<file path="config.mk">
export PLATFORM = asap7
export DESIGN_NAME = fft8_sched
export DESIGN_NICKNAME = d
export VERILOG_FILES = /design/src/rtl/fft8_pkg.sv /design/src/rtl/fft8_wb_delay.sv /design/src/rtl/fft8_sched.sv
export SDC_FILE = /design/constraint.sdc
export NUM_CORES = 1
export LEC_CHECK = 0
export ABC_CLOCK_PERIOD_IN_PS = 260
export BUFFER_PORTS_ARGS = -buffer_cell BUFx4_ASAP7_75t_R
export CAP_MARGIN = 25
export CORE_MARGIN = 0.5
export CORE_UTILIZATION = 39
export CORNER = TC
export CTS_BUF_LIST = BUFx4_ASAP7_75t_R
export DETAILED_ROUTE_END_ITERATION = 6
export HOLD_SLACK_MARGIN = 12.0
export PLACE_DENSITY_LB_ADDON = 0.2
export SLEW_MARGIN = 20
export SYNTH_ARGS = -nofsm -noshare
export SYNTH_HDL_FRONTEND = slang
export SYNTH_HIERARCHICAL = 1
export SYNTH_MINIMUM_KEEP_SIZE = 0
export SYNTH_SLANG_ARGS = --single-unit
</file>
<file path="constraint.sdc">
# times in ps, capacitances in fF
create_clock -name clk -period 260 [get_ports clk]
set_input_delay 52 -clock clk [delete_from_list [all_inputs] [get_ports clk]]
set_output_delay 52 -clock clk [all_outputs]
set_load 2 [all_outputs]
</file>
<file path="src/rtl/fft8_pkg.sv">
// Shared definitions for the 8-point FFT sequencer: state encoding,
// transform size constants and the load-order bit reversal.
package fft8_pkg;

  localparam int FFT_PTS = 8;
  localparam int ADDR_W  = 3;

  // Last sample / output index; 3-bit counts compare against it explicitly.
  localparam logic [ADDR_W-1:0] LAST_IDX   = ADDR_W'(FFT_PTS - 1);
  // Index of the final butterfly stage (log2(FFT_PTS) - 1).
  localparam logic [1:0]        LAST_STAGE = 2'd2;

  typedef enum logic [2:0] {
    S_IDLE,
    S_LOAD,
    S_ISSUE,
    S_DRAIN,
    S_UNLOAD
  } state_t;

  // Reverse the three address bits; DIT wants the input in bit-reversed order.
  function automatic logic [ADDR_W-1:0] bitrev3(input logic [ADDR_W-1:0] a);
    return {a[0], a[1], a[2]};
  endfunction

endpackage

</file>
<file path="src/rtl/fft8_wb_delay.sv">
// Writeback delay line: carries (valid, upper address, lower address) of each
// butterfly issue through LAT register stages so the buffer write lands when
// the butterfly result emerges from the datapath.
module fft8_wb_delay #(
  parameter int LAT = 4
) (
  input  logic       clk,
  input  logic       srst,
  input  logic       issue_valid,
  input  logic [2:0] issue_addr_a,
  input  logic [2:0] issue_addr_b,
  output logic       wb_valid,
  output logic [2:0] wb_addr_a,
  output logic [2:0] wb_addr_b
);

  genvar gi;
  generate
    for (gi = 0; gi < LAT; gi++) begin : g_tap
      logic       valid_reg;
      logic [2:0] addr_a_reg;
      logic [2:0] addr_b_reg;

      if (gi == 0) begin : g_head
        // First tap captures the issue-cycle addresses.
        always_ff @(posedge clk) begin
          if (srst) begin
            valid_reg  <= 1'b0;
            addr_a_reg <= '0;
            addr_b_reg <= '0;
          end else begin
            valid_reg  <= issue_valid;
            addr_a_reg <= issue_addr_a;
            addr_b_reg <= issue_addr_b;
          end
        end
      end else begin : g_body
        // Later taps shift the previous tap along by one cycle.
        always_ff @(posedge clk) begin
          if (srst) begin
            valid_reg  <= 1'b0;
            addr_a_reg <= '0;
            addr_b_reg <= '0;
          end else begin
            valid_reg  <= g_tap[gi-1].valid_reg;
            addr_a_reg <= g_tap[gi-1].addr_a_reg;
            addr_b_reg <= g_tap[gi-1].addr_b_reg;
          end
        end
      end
    end
  endgenerate

  assign wb_valid  = g_tap[LAT-1].valid_reg;
  assign wb_addr_a = g_tap[LAT-1].addr_a_reg;
  assign wb_addr_b = g_tap[LAT-1].addr_b_reg;

endmodule

</file>
<file path="src/rtl/fft8_sched.sv">
// Control sequencer for an 8-point radix-2 DIT FFT: loads samples in
// bit-reversed order, issues 3 stages of 4 butterflies with in-place
// writeback after a fixed latency, then unloads results in natural order.
module fft8_sched
  import fft8_pkg::*;
#(
  parameter int N = 3
) (
  input  logic       clk,
  input  logic       rst,
  input  logic       start,
  input  logic       in_valid,
  output logic       in_ready,
  output logic       out_valid,
  input  logic       out_ready,
  output logic       busy,
  output logic       done,
  output logic       wr_en,
  output logic       wr_sel,
  output logic [2:0] wr_addr_a,
  output logic [2:0] wr_addr_b,
  output logic [2:0] rd_addr_a,
  output logic [2:0] rd_addr_b,
  output logic       bfly_en,
  output logic [1:0] tw_idx,
  output logic       scale_req,
  output logic [1:0] stage
);

  // Butterfly path latency: div_sqrt_2 pipeline plus one multiply register.
  localparam int LAT = N + 1;

  state_t     state_reg, state_next;
  logic [2:0] cnt_reg;
  logic [2:0] out_cnt_reg;
  logic [1:0] bcnt_reg;
  logic [1:0] wb_cnt_reg;
  logic [1:0] stage_reg;

  logic       wb_valid;
  logic [2:0] wb_addr_a;
  logic [2:0] wb_addr_b;
  logic       last_wb;

  logic [2:0] span;
  logic [1:0] low_mask;
  logic [1:0] low_bits;
  logic [2:0] iss_addr_a;
  logic [2:0] iss_addr_b;
  logic [1:0] iss_tw;

  // Butterfly leg addresses and twiddle for butterfly bcnt of the current stage.
  always_comb begin
    span       = 3'd1 << stage_reg;
    low_mask   = 2'(span - 3'd1);
    low_bits   = bcnt_reg & low_mask;
    iss_addr_a = (({1'b0, bcnt_reg} >> stage_reg) << (stage_reg + 2'd1)) | {1'b0, low_bits};
    iss_addr_b = iss_addr_a + span;
    iss_tw     = low_bits << (2'd2 - stage_reg);
  end

  // The 4th writeback of a stage closes it; no issue may precede it.
  assign last_wb = wb_valid && (wb_cnt_reg == 2'd3);

  fft8_wb_delay #(
    .LAT(LAT)
  ) u_wb_delay (
    .clk          (clk),
    .srst         (rst),
    .issue_valid  (bfly_en),
    .issue_addr_a (iss_addr_a),
    .issue_addr_b (iss_addr_b),
    .wb_valid     (wb_valid),
    .wb_addr_a    (wb_addr_a),
    .wb_addr_b    (wb_addr_b)
  );

  // State register.
  always_ff @(posedge clk) begin
    if (rst) state_reg <= S_IDLE;
    else     state_reg <= state_next;
  end

  // Next-state decode plus all strobes and addresses.
  always_comb begin
    state_next = state_reg;
    in_ready   = 1'b0;
    out_valid  = 1'b0;
    done       = 1'b0;
    bfly_en    = 1'b0;
    rd_addr_a  = '0;
    rd_addr_b  = '0;
    tw_idx     = '0;
    wr_en      = wb_valid;
    wr_sel     = wb_valid;
    wr_addr_a  = wb_valid ? wb_addr_a : 3'd0;
    wr_addr_b  = wb_valid ? wb_addr_b : 3'd0;
    unique case (state_reg)
      S_IDLE: begin
        if (start) state_next = S_LOAD;
      end
      S_LOAD: begin
        in_ready = 1'b1;
        if (in_valid) begin
          wr_en     = 1'b1;
          wr_sel    = 1'b0;
          wr_addr_a = bitrev3(cnt_reg);
          wr_addr_b = '0;
          if (cnt_reg == LAST_IDX) state_next = S_ISSUE;
        end
      end
      S_ISSUE: begin
        bfly_en   = 1'b1;
        rd_addr_a = iss_addr_a;
        rd_addr_b = iss_addr_b;
        tw_idx    = iss_tw;
        if (bcnt_reg == 2'd3) state_next = S_DRAIN;
      end
      S_DRAIN: begin
        if (last_wb) state_next = (stage_reg == LAST_STAGE) ? S_UNLOAD : S_ISSUE;
      end
      S_UNLOAD: begin
        out_valid = 1'b1;
        rd_addr_a = out_cnt_reg;
        if (out_ready && (out_cnt_reg == LAST_IDX)) begin
          done       = 1'b1;
          state_next = S_IDLE;
        end
      end
      default: state_next = S_IDLE;
    endcase
  end

  // Load, butterfly, writeback, stage and unload counters.
  always_ff @(posedge clk) begin
    if (rst) begin
      cnt_reg     <= '0;
      out_cnt_reg <= '0;
      bcnt_reg    <= '0;
      wb_cnt_reg  <= '0;
      stage_reg   <= '0;
    end else begin
      if (wb_valid) wb_cnt_reg <= wb_cnt_reg + 2'd1;
      unique case (state_reg)
        S_IDLE: begin
          cnt_reg     <= '0;
          out_cnt_reg <= '0;
          bcnt_reg    <= '0;
          stage_reg   <= '0;
        end
        S_LOAD: begin
          if (in_valid) cnt_reg <= (cnt_reg == LAST_IDX) ? 3'd0 : cnt_reg + 3'd1;
        end
        S_ISSUE: begin
          bcnt_reg <= bcnt_reg + 2'd1;
        end
        S_DRAIN: begin
          if (last_wb && (stage_reg != LAST_STAGE)) stage_reg <= stage_reg + 2'd1;
        end
        S_UNLOAD: begin
          if (out_ready) begin
            if (out_cnt_reg == LAST_IDX) begin
              out_cnt_reg <= '0;
              stage_reg   <= '0;
            end else begin
              out_cnt_reg <= out_cnt_reg + 3'd1;
            end
          end
        end
        default: ;
      endcase
    end
  end

  assign busy      = (state_reg != S_IDLE);
  assign scale_req = bfly_en & tw_idx[0];
  assign stage     = stage_reg;

endmodule

</file>
======== Word-level counts from Yosys, hierarchy flattened ========
Cells that the tools add are included.
word-level totals
  register bits after elaboration ......... 43
  ROM bits ................................ 0
  RAM bits ................................ 0
  logic and storage cells ................. 102
  output and inout bits ................... 24
  bits in latches ......................... 0
  bits of input ports ..................... 5
  memories ................................ 0
cells by class
  div/mod/pow operators ................... 0
  shift operators ......................... 4
  equal/unequal tests ..................... 19
  magnitude comparators ................... 0
  multiplexer cells ....................... 37
  $mul .................................... 0
  reductions and logical operators ........ 13
  bitwise operators ....................... 3
  $add $sub $neg .......................... 8
operator list
  operator               count
  $mux W3                18
  $ne A2 B2 Y1 const B   10
  $pmux W3 S2            3
  $pmux W3 S5            1
  $eq A3 B3 Y1 const B   3
  $mux W1                9
  $mux W2                4
  $add A2 B1 Y2 const B  3
  $add A3 B1 Y3 const B  2
  $eq A2 B2 Y1 const B   3
  $eq A3 B2 Y1 const B   2
  $pmux W2 S3            1
  $reduce_and A6 Y1      1
  $reduce_bool A2 Y1     3
  $reduce_bool A3 Y1     2
  $pmux W2 S2            1
  $reduce_and A2 Y1      2
  $reduce_and A4 Y1      1
  $add A3 B3 Y3          1
  $eq A3 B1 Y1 const B   1
  $logic_and A1 B1 Y1    3
  $logic_not A3 Y1       1
  $or A3 B2 Y3           1
  $shl A1 B2 Y3 const A  1
  7 further kinds        7

======== Depth between registers and ports, before layout ========
Gate-level depths: netlist of the first run.
  depth after elaboration ................. 6
  depth in mapped cells ................... 6
  depth with buffers taken out ............ 6

======== Hierarchy ========
The synthesis of the first run kept the hierarchy.
modules (own cells, without submodules)
  module         area each (µm²)  seq. area each (µm²)  instances  cells each
  fft8_sched     15.878           4.374                 1          144
  fft8_wb_delay  11.270           8.165                 1          66

======== Least setup slack after synthesis of the first run ========
OpenSTA, ideal clock, no wires.
  path type ............................... flip-flop to output port
  start ................................... register state_reg[0]
  end ..................................... output tw_idx[0]
  buffers on the path ..................... 2
  slack ................................... 2.2 ps
  stages on the path, launching flop included .. 6
  required time ........................... 208.0 ps
  data arrival time ....................... 205.8 ps
  cell sequence ........................... DFFHQNx1 BUFx6f NAND2x1 NOR2x1 AND3x1 BUFx2
between the ends
  cells in the longest elaborated chain, start to end .. 2
RTL lines
  element                 line              source
  from (decl)             fft8_sched.sv:33  state_t state_reg, state_next;
  from (signal assigned)  fft8_sched.sv:81  else state_reg <= state_next;
  $eq A3 B2 Y1            fft8_sched.sv:98  unique case (state_reg)
  $mux W2                 fft8_sched.sv:98
  to (decl)               fft8_sched.sv:25  output logic [1:0] tw_idx,
No other way between the ends.

======== Worst setup path after layout of the first run ========
  start ................................... register state_reg[0]
  end ..................................... output rd_addr_a[0]
between the ends
  cells in the longest elaborated chain, start to end .. 2
  elaborated cells between the ends (all ways) .. 3
  those cells by class .................... eq/ne (2); mux (1)
RTL lines
  element                                              line              source
  $eq A3 B3 Y1 / $eq A3 B2 Y1 (equally long branches)  fft8_sched.sv:98
  $pmux W3 S2 (*)                                      fft8_sched.sv:98
  to (decl)                                            fft8_sched.sv:22  output logic [2:0] rd_addr_a,
Mark *: on every way between the ends. The rest lies on a longest branch, timed or not.

==> results of run 1 <==
tightest hold or removal path: stages:
cell and delay, ps:
BUFx4 20, INVx1 22, AND3x1 23
final cells by class:
cell class,count,area [sq um]
Fill cell,367,31.4
Clock buffer,5,0.510
Tap cell,60,1.75
Timing Repair Buffer,58,6.28
Inverter,27,1.22
Multi-Input combinational cell,131,12.9
Sequential cell,43,12.6
Clock inverter,3,0.292
metal layers:
metal / vias up / routed length (microns) / GRT usage (%)
M7: - / 0 / 0
M5: 0 / 7 / 1.71
M2: 950 / 182 / 13.4
M3: 75 / 210 / 13.1
M4: 12 / 35 / 2.87
M6: 0 / 0 / 0
M1: 798 / - / -
synth_stat cells:
cell      instances
AND4x2            1
NOR2x2            1
BUFx3             1
AND5x1            1
BUFx6f            5
NAND2x2           1
AND2x2           18
OR2x4             1
AND3x1           15
INVx1            26
OR5x1             1
BUFx2             3
OR3x1             5
AND4x1            5
OAI21x1           3
NOR2x1           27
AO21x1           13
OAI22x1           1
INVx2             1
OR4x1             3
OA21x2            5
NAND2x1          12
OA211x2           4
AO32x1            5
AOI21x1           3
OR2x2             6
DFFHQNx1         43
through the flow:
stage / cells / util [%] / TNS, ps / total power (uW)
2_1_floorplan: 210 / - / 0 / 354
3_3_place_gp: 308 / 48.6 / 0 / 402
3_5_place_dp: 308 / 48.6 / 0 / 402
4_1_cts: 323 / 52.4 / -711 / 530
5_1_grt: 327 / 53.1 / -835 / 554
6_report: 327 / 53.1 / -689 / 537
worst max-delay path by stage:
stage	depth (start not counted)	endpoint	startpoint
after CTS	5	rd_addr_a[2]	state_reg[0]
after global routing	5	rd_addr_a[2]	state_reg[0]
final	5	rd_addr_a[0]	state_reg[0]
after floorplan	5	tw_idx[0]	state_reg[0]
after global placement	5	rd_addr_a[2]	state_reg[2]
after detailed placement	6	wr_addr_a[1]	in_valid
where the power goes:
group	switching (uW)	total, uW	leakage (uW)	internal (uW)
sequential	11.3	228	0.00951	217
combinational	92.9	198	0.0278	105
clock	69.4	111	0.000955	41.5
logic make-up after synthesis:
| family | synth area share (%) |
|---|---|
| simple gates | 32.5 |
| buf+inv | 8.22 |
| flops | 46.2 |
| compound gates | 13.1 |
timing repair:
item | 4_1_cts | 5_1_grt
resized for setup | 38 | 7
pin swaps | 16 | 4
endpoints found under the hold margin | 0 | 0
setup buffers | 7 | 4
setup endpoints to repair | 21 | 25
==> impl_summary.log, run 1 <==
INFO  metric status = finished, violations left
INFO  metric violations = setup timing
INFO  metric worst_path_largest_cell_delay = 77 ps
INFO  metric critical_path.top_delay_family = flip-flops
INFO  metric worst_r2r_startpoint = state_reg[0]
INFO  metric layout.cells.most_common_list = DFFHQNx1 (42), BUFx3 (26), INVx1 (25), NOR2x1 (25), AND2x2 (16)
INFO  metric finClkSkew = 3.61 ps
INFO  metric remaining_drc_errors = 0
INFO  metric hold_start = rst
INFO  metric maxSlewViolCount = 0
INFO  metric final_common_cell = DFFHQNx1
INFO  metric max_freq = 3.30 GHz
INFO  metric drt_pass1_iterations = 2
INFO  metric synth_seq_area_share = 46.2%
INFO  metric route.detailed.vias_per_inst = 5.61
INFO  metric netlist_area = 27.1 sq um
INFO  metric cts_hold_buf = 0
INFO  metric p_per_area = 15100 nW/um^2
INFO  metric final_critical_path_setup_slack = -43.0 ps
INFO  metric min_to = cnt_reg[2]
INFO  metric grt_use_total = 6.38%
INFO  metric post-place-ws = 8.23 ps
INFO  metric worstSkewPairLatency = 57 ps
INFO  metric drive_gt1_share = 42.3%
INFO  metric port-buffer-count = 28
INFO  metric crit_arrival = 251 ps
INFO  metric wl_per_cell = 1.33 microns
INFO  metric worst-slew-pin-transition = 98.0 ps
INFO  metric crit_chain = BUFx6f -> NAND2x2 -> NOR2x2 -> AO32x1 -> BUFx4f
INFO  metric hold_violations = 0
INFO  metric dr_total_vias = 1835
INFO  metric cts-htree-levels = 2
INFO  metric floorplan.core_area = 66.9 sq um
INFO  metric critical_path.startpoint_type = register
INFO  metric drtAntennaViolNets = 0
INFO  metric first_pass_grt_wire_length = 718 microns
INFO  metric synthesis.instances = 210
INFO  metric ys_ff_latch = 43
INFO  metric netlist.top_cell.by_area = DFFHQNx1
INFO  metric critPathCaptureType = output port
INFO  metric clk_pin_slew = 26 ps
INFO  metric r2r-end = out_cnt_reg[2]
INFO  metric ioPinCount = 29
INFO  metric die_area = 87.3 sq um
INFO  metric totalWireLength = 435 microns
INFO  metric place.detailed.hpwl = 312 microns
INFO  metric ir_drop = 3.54 mV
INFO  metric gp_congestion = 0.497
INFO  metric detail_route.iter0.violations = 53
INFO  metric worst_hold_path.num_cells = 3
INFO  metric cts-root-buf = BUFx4
INFO  metric cts_sink_cnt = 43
INFO  metric critical_path.n_buffers_inverters = 2
INFO  metric ys_top_cells_by_area = DFFHQNx1 (46%), NOR2x1 (8.7%), AND2x2 (5.8%), AND3x1 (4.8%), AO21x1 (4.2%)
INFO  metric slew-limit-headroom = 69.4%
INFO  metric die_width = 9.34 microns
INFO  metric post-route-period-util = 117%
INFO  metric unrepaired_setup_endpoints_after_global_routing = true
INFO  metric max_cap_viol_count = 0
INFO  metric initial_utilization = 40.6%
INFO  metric grt.overflow.total = 0
INFO  metric number_of_global_route_vias_before_repair = 1757
INFO  metric synth_fp_nets = 215
INFO  metric worst-endpoint-required = 208 ps
INFO  metric synth.avg_cell_area = 0.129 sq um
INFO  metric layout_min_cycle_time = 303 ps
INFO  metric total_leakage_power = 0.0383 uW
INFO  metric fp-row-count = 30
INFO  metric maximum_number_of_pins_on_one_net_before_global_route_repair = 27
INFO  metric finalNetCount = 271
INFO  metric yosys.area.top_type_share = 46.2%
INFO  metric synthesis.yosys.warnings = 33
INFO  metric post-route-cell-area = 35.5 sq um
INFO  metric post_placement_cell_area = 32.5 sq um
INFO  metric ff2ff_path_depth = 8
INFO  metric rrSetupSlack = -2 ps
INFO  metric chipHeight = 9.34 microns
INFO  metric layout-area-overhead-vs-synth = 30.9%
INFO  metric min-delay-path-class = in2reg
INFO  metric clk_path_buf_depth = 2
INFO  metric cts_tree = built
INFO  metric cts_made_buffers = 5
INFO  metric yosysUniqueCellTypes = 27
INFO  metric cpMaxStageDelayCell = DFFHQNx2
INFO  metric setup.worst_path.class = reg2out
INFO  metric diodes = 0
INFO  metric setup_viol = 22
INFO  metric timing.critical_path.fanout_max = 6
INFO  metric fin_worst_hold_slack = 43.3 ps
Power figures use the tool's default switching activity.
==> run 2: changes to the inputs <==
--- a/config.mk
+++ b/config.mk
@@ -5,6 +5,7 @@
 export SDC_FILE = /design/constraint.sdc
 export NUM_CORES = 1
 export LEC_CHECK = 0
+export ABC_AREA = 1
 export ABC_CLOCK_PERIOD_IN_PS = 260
 export BUFFER_PORTS_ARGS = -buffer_cell BUFx4_ASAP7_75t_R
 export CAP_MARGIN = 25
==> run 2 against run 1 <==
The run still ends with setup timing unresolved. Flip-flop and latch count unchanged. Clock power about the same. Clock skew decreased by 0.60 ps. Routed wire length increased by 6.2%.
==> impl_summary.log, run 2 <==
INFO  metric status = finished, violations left (unchanged)
INFO  metric violations = setup timing (unchanged)
INFO  metric setup.worst_path.class = reg2out (unchanged)
INFO  metric layout-area-overhead-vs-synth = 31.6% (was 30.9%)
INFO  metric unrepaired_setup_endpoints_after_global_routing = true (unchanged)
INFO  metric worstSkewPairLatency = 57 ps (about the same)
INFO  metric ff2ff_path_depth = 11 (was 8)
INFO  metric ys_top_cells_by_area = DFFHQNx1 (41%), NOR2x2 (12%), NOR2x1 (6.0%), NAND2x1 (5.5%), INVx1 (4.9%) (was DFFHQNx1 (46%), NOR2x1 (8.7%), AND2x2 (5.8%), AND3x1 (4.8%), AO21x1 (4.2%))
INFO  metric total_switching_power = 233 uW (was 174 uW)
INFO  metric final_critical_path_setup_slack = -50.6 ps (was -43.0 ps)
INFO  metric worst-endpoint-required = 208 ps (about the same)
INFO  metric grt.overflow.total = 0 (unchanged)
INFO  metric synth_fp_nets = 226 (was 215)
INFO  metric maxSlewViolCount = 0 (unchanged)
INFO  metric yosysUniqueCellTypes = 26 (was 27)
INFO  metric r2r-end = state_reg[2] (was out_cnt_reg[2])
INFO  metric fin_worst_hold_slack = 28.9 ps (was 43.3 ps)
INFO  metric synth_seq_area_share = 41.3% (was 46.2%)
INFO  metric p_per_area = 16500 nW/um^2 (was 15100 nW/um^2)
INFO  metric critical_path.startpoint_type = register (unchanged)
INFO  metric remaining_drc_errors = 0 (unchanged)
INFO  metric ys_dominant_reg_cell = DFFHQNx1 (unchanged)
INFO  metric setup_viol = 26 (was 22)
INFO  metric port-buffer-count = 28 (unchanged)
INFO  metric synth_compound_area_share = 13.3% (was 13.1%)
INFO  metric n_fill_cell = 424 (was 367)
INFO  metric chipHeight = 9.82 microns (was 9.34 microns)
INFO  metric first_pass_grt_wire_length = 803 microns (was 718 microns)
INFO  metric critPathCaptureType = output port (unchanged)
INFO  metric cts_tree = built (unchanged)
INFO  metric synthesis.yosys.warnings = 33 (unchanged)
INFO  metric synth.avg_cell_area = 0.137 sq um (was 0.129 sq um)
INFO  metric grt_use_total = 6.38% (about the same)
INFO  metric post-route-period-util = 119% (was 117%)
INFO  metric maximum_number_of_pins_on_one_net_before_global_route_repair = 34 (was 27)
INFO  metric netSwitchingFraction = 35.4% (was 32.3%)
INFO  metric layout.cells.most_common_list = DFFHQNx1 (42), INVx1 (30), NOR2x2 (28), BUFx6f (28), BUFx3 (26) (was DFFHQNx1 (42), BUFx3 (26), INVx1 (25), NOR2x1 (25), AND2x2 (16))
INFO  metric layout_min_cycle_time = 311 ps (was 303 ps)
INFO  metric netlist_area = 30.4 sq um (was 27.1 sq um)
INFO  metric cts-root-buf = BUFx4 (unchanged)
INFO  metric cts_sink_cnt = 43 (unchanged)
INFO  metric floorplan.core_area = 75.6 sq um (was 66.9 sq um)
INFO  metric synth.top_cells.by_count = DFFHQNx1 (43), INVx1 (34), NOR2x2 (24) (was DFFHQNx1 (43), NOR2x1 (27), INVx1 (26))
INFO  metric crit_end = wr_addr_a[2] (was rd_addr_a[0])
INFO  metric total_leakage_power = 0.0438 uW (was 0.0383 uW)
INFO  metric ys_ff_latch = 43 (unchanged)
INFO  metric xor_xnor_fraction_of_synth_area = 0% (unchanged)
INFO  metric final_common_cell = DFFHQNx1 (unchanged)
INFO  metric netlist.top_cell.by_area = DFFHQNx1 (unchanged)
INFO  metric worst-slew-pin-transition = 105 ps (was 98.0 ps)
INFO  metric power_frac_comb = 48.0% (was 36.9%)
INFO  metric rrSetupSlack = -6 ps (was -2 ps)
INFO  metric wl_per_cell = 1.32 microns (was 1.33 microns)
INFO  metric post-synth-top-count-cell = DFFHQNx1 (unchanged)
INFO  metric share_seq_of_total_power = 35.6% (was 42.5%)
INFO  metric ir_drop = 3.42 mV (was 3.54 mV)
INFO  metric diodes = 0 (unchanged)
INFO  metric max_freq = 3.22 GHz (was 3.30 GHz)
INFO  metric place.detailed.hpwl = 338 microns (was 312 microns)
INFO  metric multiInputGateArea = 15.3 sq um (was 12.9 sq um)
INFO  metric p_int = 425 uW (was 363 uW)
INFO  metric drt_pass1_iterations = 2 (unchanged)
INFO  metric combinational_family_with_the_most_area_after_synthesis = simple AND/OR/NAND/NOR gates (unchanged)
INFO  metric worst_r2r_startpoint = state_reg[1] (was state_reg[0])
INFO  metric clockPowerShare = 16.4% (was 20.7%)
INFO  metric drtAntennaViolNets = 0 (unchanged)
INFO  metric final.setup.tns = -859 ps (was -689 ps)
INFO  metric route.detailed.vias_per_inst = 5.29 (was 5.61)
INFO  metric ys_async_rst_share = 0% (unchanged)
INFO  metric yosys.area.top_type_share = 41.3% (was 46.2%)
INFO  metric synthesis.instances = 221 (was 210)
INFO  metric clk_pin_slew = 26 ps (about the same)
INFO  metric finalNetCount = 291 (was 271)
INFO  metric synth-adder-area-share = 0% (unchanged)
INFO  metric min-delay-path-class = in2reg (unchanged)
INFO  metric layout.area.seq = 12.6 sq um (unchanged)
INFO  metric cts_made_buffers = 5 (unchanged)
INFO  metric hold_violations = 0 (unchanged)
INFO  metric fp-row-count = 32 (was 30)
INFO  metric detail_route.iter0.violations = 31 (was 53)
INFO  metric crit_path_start = state_reg[2] (was state_reg[0])
INFO  metric slew-limit-headroom = 67.2% (was 69.4%)
INFO  metric timing.critical_path.fanout_max = 3 (was 6)
INFO  metric finClkSkew = 3.00 ps (was 3.61 ps)
INFO  metric cts-htree-levels = 2 (unchanged)
INFO  metric ioPinCount = 29 (unchanged)
INFO  metric crit_arrival = 259 ps (was 251 ps)
INFO  metric gp_congestion = 0.495 (was 0.497)
INFO  metric max_cap_viol_count = 0 (unchanged)
INFO  metric yosys.area_share.simple = 34.8% (was 32.5%)
INFO  metric clk_path_buf_depth = 2 (unchanged)
INFO  metric drive_gt1_share = 53.0% (was 42.3%)
INFO  metric totalWireLength = 462 microns (was 435 microns)
INFO  metric die_width = 9.82 microns (was 9.34 microns)
INFO  metric die_area = 96.5 sq um (was 87.3 sq um)
INFO  metric dr_total_vias = 1858 (was 1835)
INFO  metric initial_utilization = 40.2% (was 40.6%)
INFO  metric number_of_global_route_vias_before_repair = 1883 (was 1757)
-- run 2: cell types whose count changed in the layout (fill, tap and decap cells not counted), moves of 7 or more --
cell	before	now
NOR2x2	3	28
BUFx6f	13	28
AND3x1	14	4
AO21x1	13	5
NOR2x1	25	17
BUFx4f	12	5
-- run 2: worst min-delay path by stage --
stage,from,endpoint,slack (ps),depth (start not counted)
finish,rst,state_reg[1],29,3
global route,rst,state_reg[1],28,3
CTS,rst,state_reg[1],27,3
detailed placement,u_wb_delay/g_tap[2].addr_b_reg[2],u_wb_delay/wb_addr_b[2],49,1
global placement,u_wb_delay/g_tap[2].addr_b_reg[2],u_wb_delay/wb_addr_b[2],49,1
floorplan,u_wb_delay/g_tap[2].addr_b_reg[2],u_wb_delay/wb_addr_b[2],48,1
-- run 2: power by group through the flow --
stage,Clock (uW),Sequential (uW),Combinational [uW]
global route,115,235,329
CTS,109,235,283
finish,108,235,316
floorplan,0,246,166
global placement,0,244,208
detailed placement,0,244,209
-- run 2: through the flow --
| stage | instance area (sq um) | setup WS (ps) | total power, uW | cells | utilization [%] |
|---|---|---|---|---|---|
| 6_report | 40.0 | -50.6 | 658 | 351 | 52.9 |
| 5_1_grt | 40.0 | -60.2 | 679 | 351 | 52.9 |
| 4_1_cts | 38.8 | -54.0 | 627 | 345 | 51.4 |
| 3_5_place_dp | 34.9 | 2.13 | 453 | 318 | 46.1 |
| 3_3_place_gp | 34.9 | 2.56 | 452 | 318 | 46.1 |
| 2_1_floorplan | 30.4 | 6.67 | 412 | 221 | - |
-- run 2: logic make-up (layout without fill, tap and decap cells) --
kind of cell    after synthesis  count (layout)
simple gates                 96              96
compound gates               35              35
flops                        43              43
buf+inv                      47             113
-- run 2: layout make-up --
class,instances,share of cell area [%]
inverter,39,4.71
timing repair buffer,66,19.1
clock inverter,3,0.584
tap,64,4.67
sequential,43,31.4
multi-input combinational,131,38.3
clock buffer,5,1.28
-- run 2: metal layers --
metal  wire, microns  GRT usage, %
M7                 0             0
M4                18          1.71
M6                 0             0
M2               198          14.2
M3               236          13.2
M5                 9          1.86
-- run 2: what timing repair did --
item,in CTS,in global routing
cloned,0,0
hold buffers,1,0
pin swaps,23,21
gates resized for setup,52,18
endpoints found under the setup margin,22,29
hold endpoints to repair,1,0
setup buffers,18,9
-- run 2: critical path, stage by stage (launching register included) --
cell and delay [ps]:
DFFHQNx2 76, NAND2x2 25, NOR2x2 15, AND2x4 23, BUFx6f 18, AO22x2 26, BUFx6f 17
==> run 3: changes to the inputs <==
--- a/config.mk
+++ b/config.mk
@@ -15,6 +15,7 @@
 export CTS_BUF_LIST = BUFx4_ASAP7_75t_R
 export DETAILED_ROUTE_END_ITERATION = 6
 export HOLD_SLACK_MARGIN = 12.0
+export MAX_ROUTING_LAYER = M5
 export PLACE_DENSITY_LB_ADDON = 0.2
 export SLEW_MARGIN = 20
 export SYNTH_ARGS = -nofsm -noshare
==> constraint.sdc (replaced) <==
# times in ps, capacitances in fF
create_clock -name clk -period 260 [get_ports clk]
set_input_delay 52 -clock clk [delete_from_list [all_inputs] [get_ports clk]]
set_output_delay 52 -clock clk [all_outputs]
set_load 5 [all_outputs]
==> run 3 against run 2 <==
The flow still finishes with violations (setup timing). Utilization decreased by 1.1 points. Die area unchanged. Flip-flop and latch count unchanged. Clock power increased by 5%. Final area decreased by 2.0%. Setup slack got worse by 0.51 ps. First-iteration DRC count decreased by 61%. Fmax decreased by 0.16%. Final cell count decreased by 2.0%. Clock skew increased by 0.086 ps. Worst hold slack got worse by 13 ps. Via count decreased by 3.3%. Highest routed layer unchanged.
==> impl_summary.log, run 3 (synthesized netlist as in run 2, its figures left out) <==
INFO  metric unrepaired_setup_endpoints_after_global_routing = true (unchanged)
INFO  metric detail_route.iter0.violations = 12 (was 31)
INFO  metric post-route-period-util = 120% (was 119%)
INFO  metric crit_chain = NAND2x2 -> NOR2x2 -> BUFx6f -> AO32x2 -> BUFx6f (was NAND2x2 -> NOR2x2 -> AND2x4 -> BUFx6f -> AO22x2 -> BUFx6f)
INFO  metric cts_sink_cnt = 43 (unchanged)
INFO  metric final_critical_path_setup_slack = -51.1 ps (was -50.6 ps)
INFO  metric diodes = 0 (unchanged)
INFO  metric drt_pass1_iterations = 3 (was 2)
INFO  metric cts_hold_buf = 0 (was 1)
INFO  metric global_route.usage.m2 = 13.1% (was 14.2%)
INFO  metric grt.overflow.total = 0 (unchanged)
INFO  metric hold_start = rst (unchanged)
INFO  metric crit_arrival = 259 ps (about the same)
INFO  metric finalPower = 637 uW (was 658 uW)
INFO  metric die_width = 9.82 microns (unchanged)
INFO  metric ioPinCount = 29 (unchanged)
INFO  metric setup.worst_path.class = reg2out (unchanged)
INFO  metric place.detailed.hpwl = 334 microns (was 338 microns)
INFO  metric timing.critical_path.fanout_max = 7 (was 3)
INFO  metric final_core_utilization = 51.8% (was 52.9%)
INFO  metric worstSkewPairLatency = 57 ps (about the same)
INFO  metric max_freq = 3.21 GHz (was 3.22 GHz)
INFO  metric cp_common_cell = BUFx6f (unchanged)
INFO  metric post-place-ws = -1.40 ps (was 2.13 ps)
INFO  metric ir_drop = 3.82 mV (was 3.42 mV)
INFO  metric remaining_drc_errors = 0 (unchanged)
INFO  metric critPathCaptureType = output port (unchanged)
INFO  metric cts_made_buffers = 5 (unchanged)
INFO  metric drtAntennaViolNets = 0 (unchanged)
INFO  metric cts_tree = built (unchanged)
INFO  metric min-delay-path-class = in2reg (unchanged)
INFO  metric port-buffer-count = 28 (unchanged)
INFO  metric totalWireLength = 417 microns (was 462 microns)
INFO  metric grt_use_total = 7.70% (was 6.38%)
INFO  metric dr_total_vias = 1796 (was 1858)
INFO  metric total_leakage_power = 0.0428 uW (was 0.0438 uW)
INFO  metric final_common_cell = DFFHQNx1 (unchanged)
INFO  metric multiInputGateArea = 15.2 sq um (was 15.3 sq um)
INFO  metric first_pass_grt_wire_length = 729 microns (was 803 microns)
INFO  metric layout_min_cycle_time = 311 ps (about the same)
INFO  metric violations = setup timing (unchanged)
INFO  metric maxSlewViolCount = 0 (unchanged)
INFO  metric crit_path_start = state_reg[2] (unchanged)
INFO  metric layout.area.seq = 12.6 sq um (unchanged)
INFO  metric floorplan.core_area = 75.6 sq um (unchanged)
INFO  metric max_cap_viol_count = 0 (unchanged)
INFO  metric number_of_global_route_vias_before_repair = 1719 (was 1883)
INFO  metric cts-root-buf = BUFx4 (unchanged)
INFO  metric setup_viol = 22 (was 26)
INFO  metric worst-slew-pin-transition = 105 ps (about the same)
INFO  metric wl_per_cell = 1.21 microns (was 1.32 microns)
INFO  metric drive_gt1_share = 51.8% (was 53.0%)
INFO  metric layout.cells.most_common_list = DFFHQNx1 (42), INVx1 (29), BUFx6f (27) (was DFFHQNx1 (42), INVx1 (30), NOR2x2 (28), BUFx6f (28), BUFx3 (26))
INFO  metric maximum_number_of_pins_on_one_net_before_global_route_repair = 16 (was 34)
INFO  metric initial_utilization = 40.2% (unchanged)
INFO  metric clk_path_buf_depth = 2 (unchanged)
INFO  metric worst_path_largest_cell_delay = 74 ps (was 76 ps)
INFO  metric hold_violations = 0 (unchanged)
INFO  metric finalNetCount = 284 (was 291)
INFO  metric clk_pin_slew = 27 ps (was 26 ps)
INFO  metric n_fill_cell = 394 (was 424)
INFO  metric p_per_area = 16300 nW/um^2 (was 16500 nW/um^2)
INFO  metric status = finished, violations left (unchanged)
INFO  metric chipHeight = 9.82 microns (unchanged)
INFO  metric critical_path.startpoint_type = register (unchanged)
INFO  metric grt_busiest_layer = M2 (unchanged)
INFO  metric finClkSkew = 3.09 ps (was 3.00 ps)
INFO  metric worst-endpoint-required = 208 ps (about the same)
INFO  metric route.detailed.vias_per_inst = 5.22 (was 5.29)
INFO  metric cts-htree-levels = 2 (unchanged)
INFO  metric fp-row-count = 32 (unchanged)
INFO  metric worst_r2r_startpoint = state_reg[0] (was state_reg[1])
INFO  metric gp_congestion = 0.525 (was 0.495)
INFO  metric layout-area-overhead-vs-synth = 28.9% (was 31.6%)
INFO  metric slew-limit-headroom = 67.3% (was 67.2%)
INFO  metric grt.m3_usage = 11.7% (was 13.2%)
INFO  metric grt_use_m4 = 2.00% (was 1.71%)
INFO  metric cpMaxStageDelayCell = DFFHQNx1 (was DFFHQNx2)
INFO  metric final.setup.tns = -851 ps (was -859 ps)
INFO  metric die_area = 96.5 sq um (unchanged)
[run 3: changes by cell type in the layout (fill, tap and decap cells not counted), sizes merged]
cell / previous run / this run
BUF: 71 / 64
[run 3: layout make-up]
| cell class | count | share of cell area, % |
|---|---|---|
| Inverter | 39 | 4.80 |
| Tap cell | 64 | 4.77 |
| Clock inverter | 3 | 0.745 |
| Timing Repair Buffer | 59 | 17.5 |
| Sequential cell | 43 | 32.1 |
| Clock buffer | 5 | 1.30 |
| Multi-Input combinational cell | 131 | 38.8 |
[run 3: per-layer routing]
layer  wire [microns]  vias up
M7                  0        -
M6                  0        0
M5                 12        0
M4                 21       20
M3                209       58
M2                174      925
M1                  -      793
[run 3: power by group]
part / leakage, uW / switching, uW / internal (uW)
sequential: 0.00951 / 13.3 / 222
clock: 0.000955 / 71.2 / 41.5
combinational: 0.0323 / 152 / 136
total: 0.0428 / 237 / 400
[run 3: through the flow]
step | hold WS [ps] | instance area [sq um] | cells
global placement | 49.4 | 35.5 | 324
floorplan | 48.2 | 30.5 | 221
global route | 14.4 | 39.1 | 344
finish | 15.4 | 39.1 | 344
CTS | 14.2 | 38.6 | 341
detailed placement | 50.1 | 35.5 | 324
[run 3: final timing paths]
| kind | to | depth (start not counted) | slack (ps) |
|---|---|---|---|
| max | tw_idx[1] | 5 | -51 |
| max reg2reg | state_reg[0] | 10 | 8 |
| min reg2reg | u_wb_delay/wb_addr_b[2] | 1 | 49 |
| min | state_reg[1] | 2 | 15 |
[run 3: critical path: cells and delay by family, from the launching register on]
family                 cells  cell delay, ps
buffers and inverters      2              44
AO/OA/AOI/OAI              1              37
AND/OR/NAND/NOR            2              45
flip-flops                 1              74
[run 3: what timing repair did]
action	CTS	global route
gates cloned	0	0
resized for setup	56	11
setup buffers	9	6
pin swaps	19	5
endpoints found under the setup margin	22	25
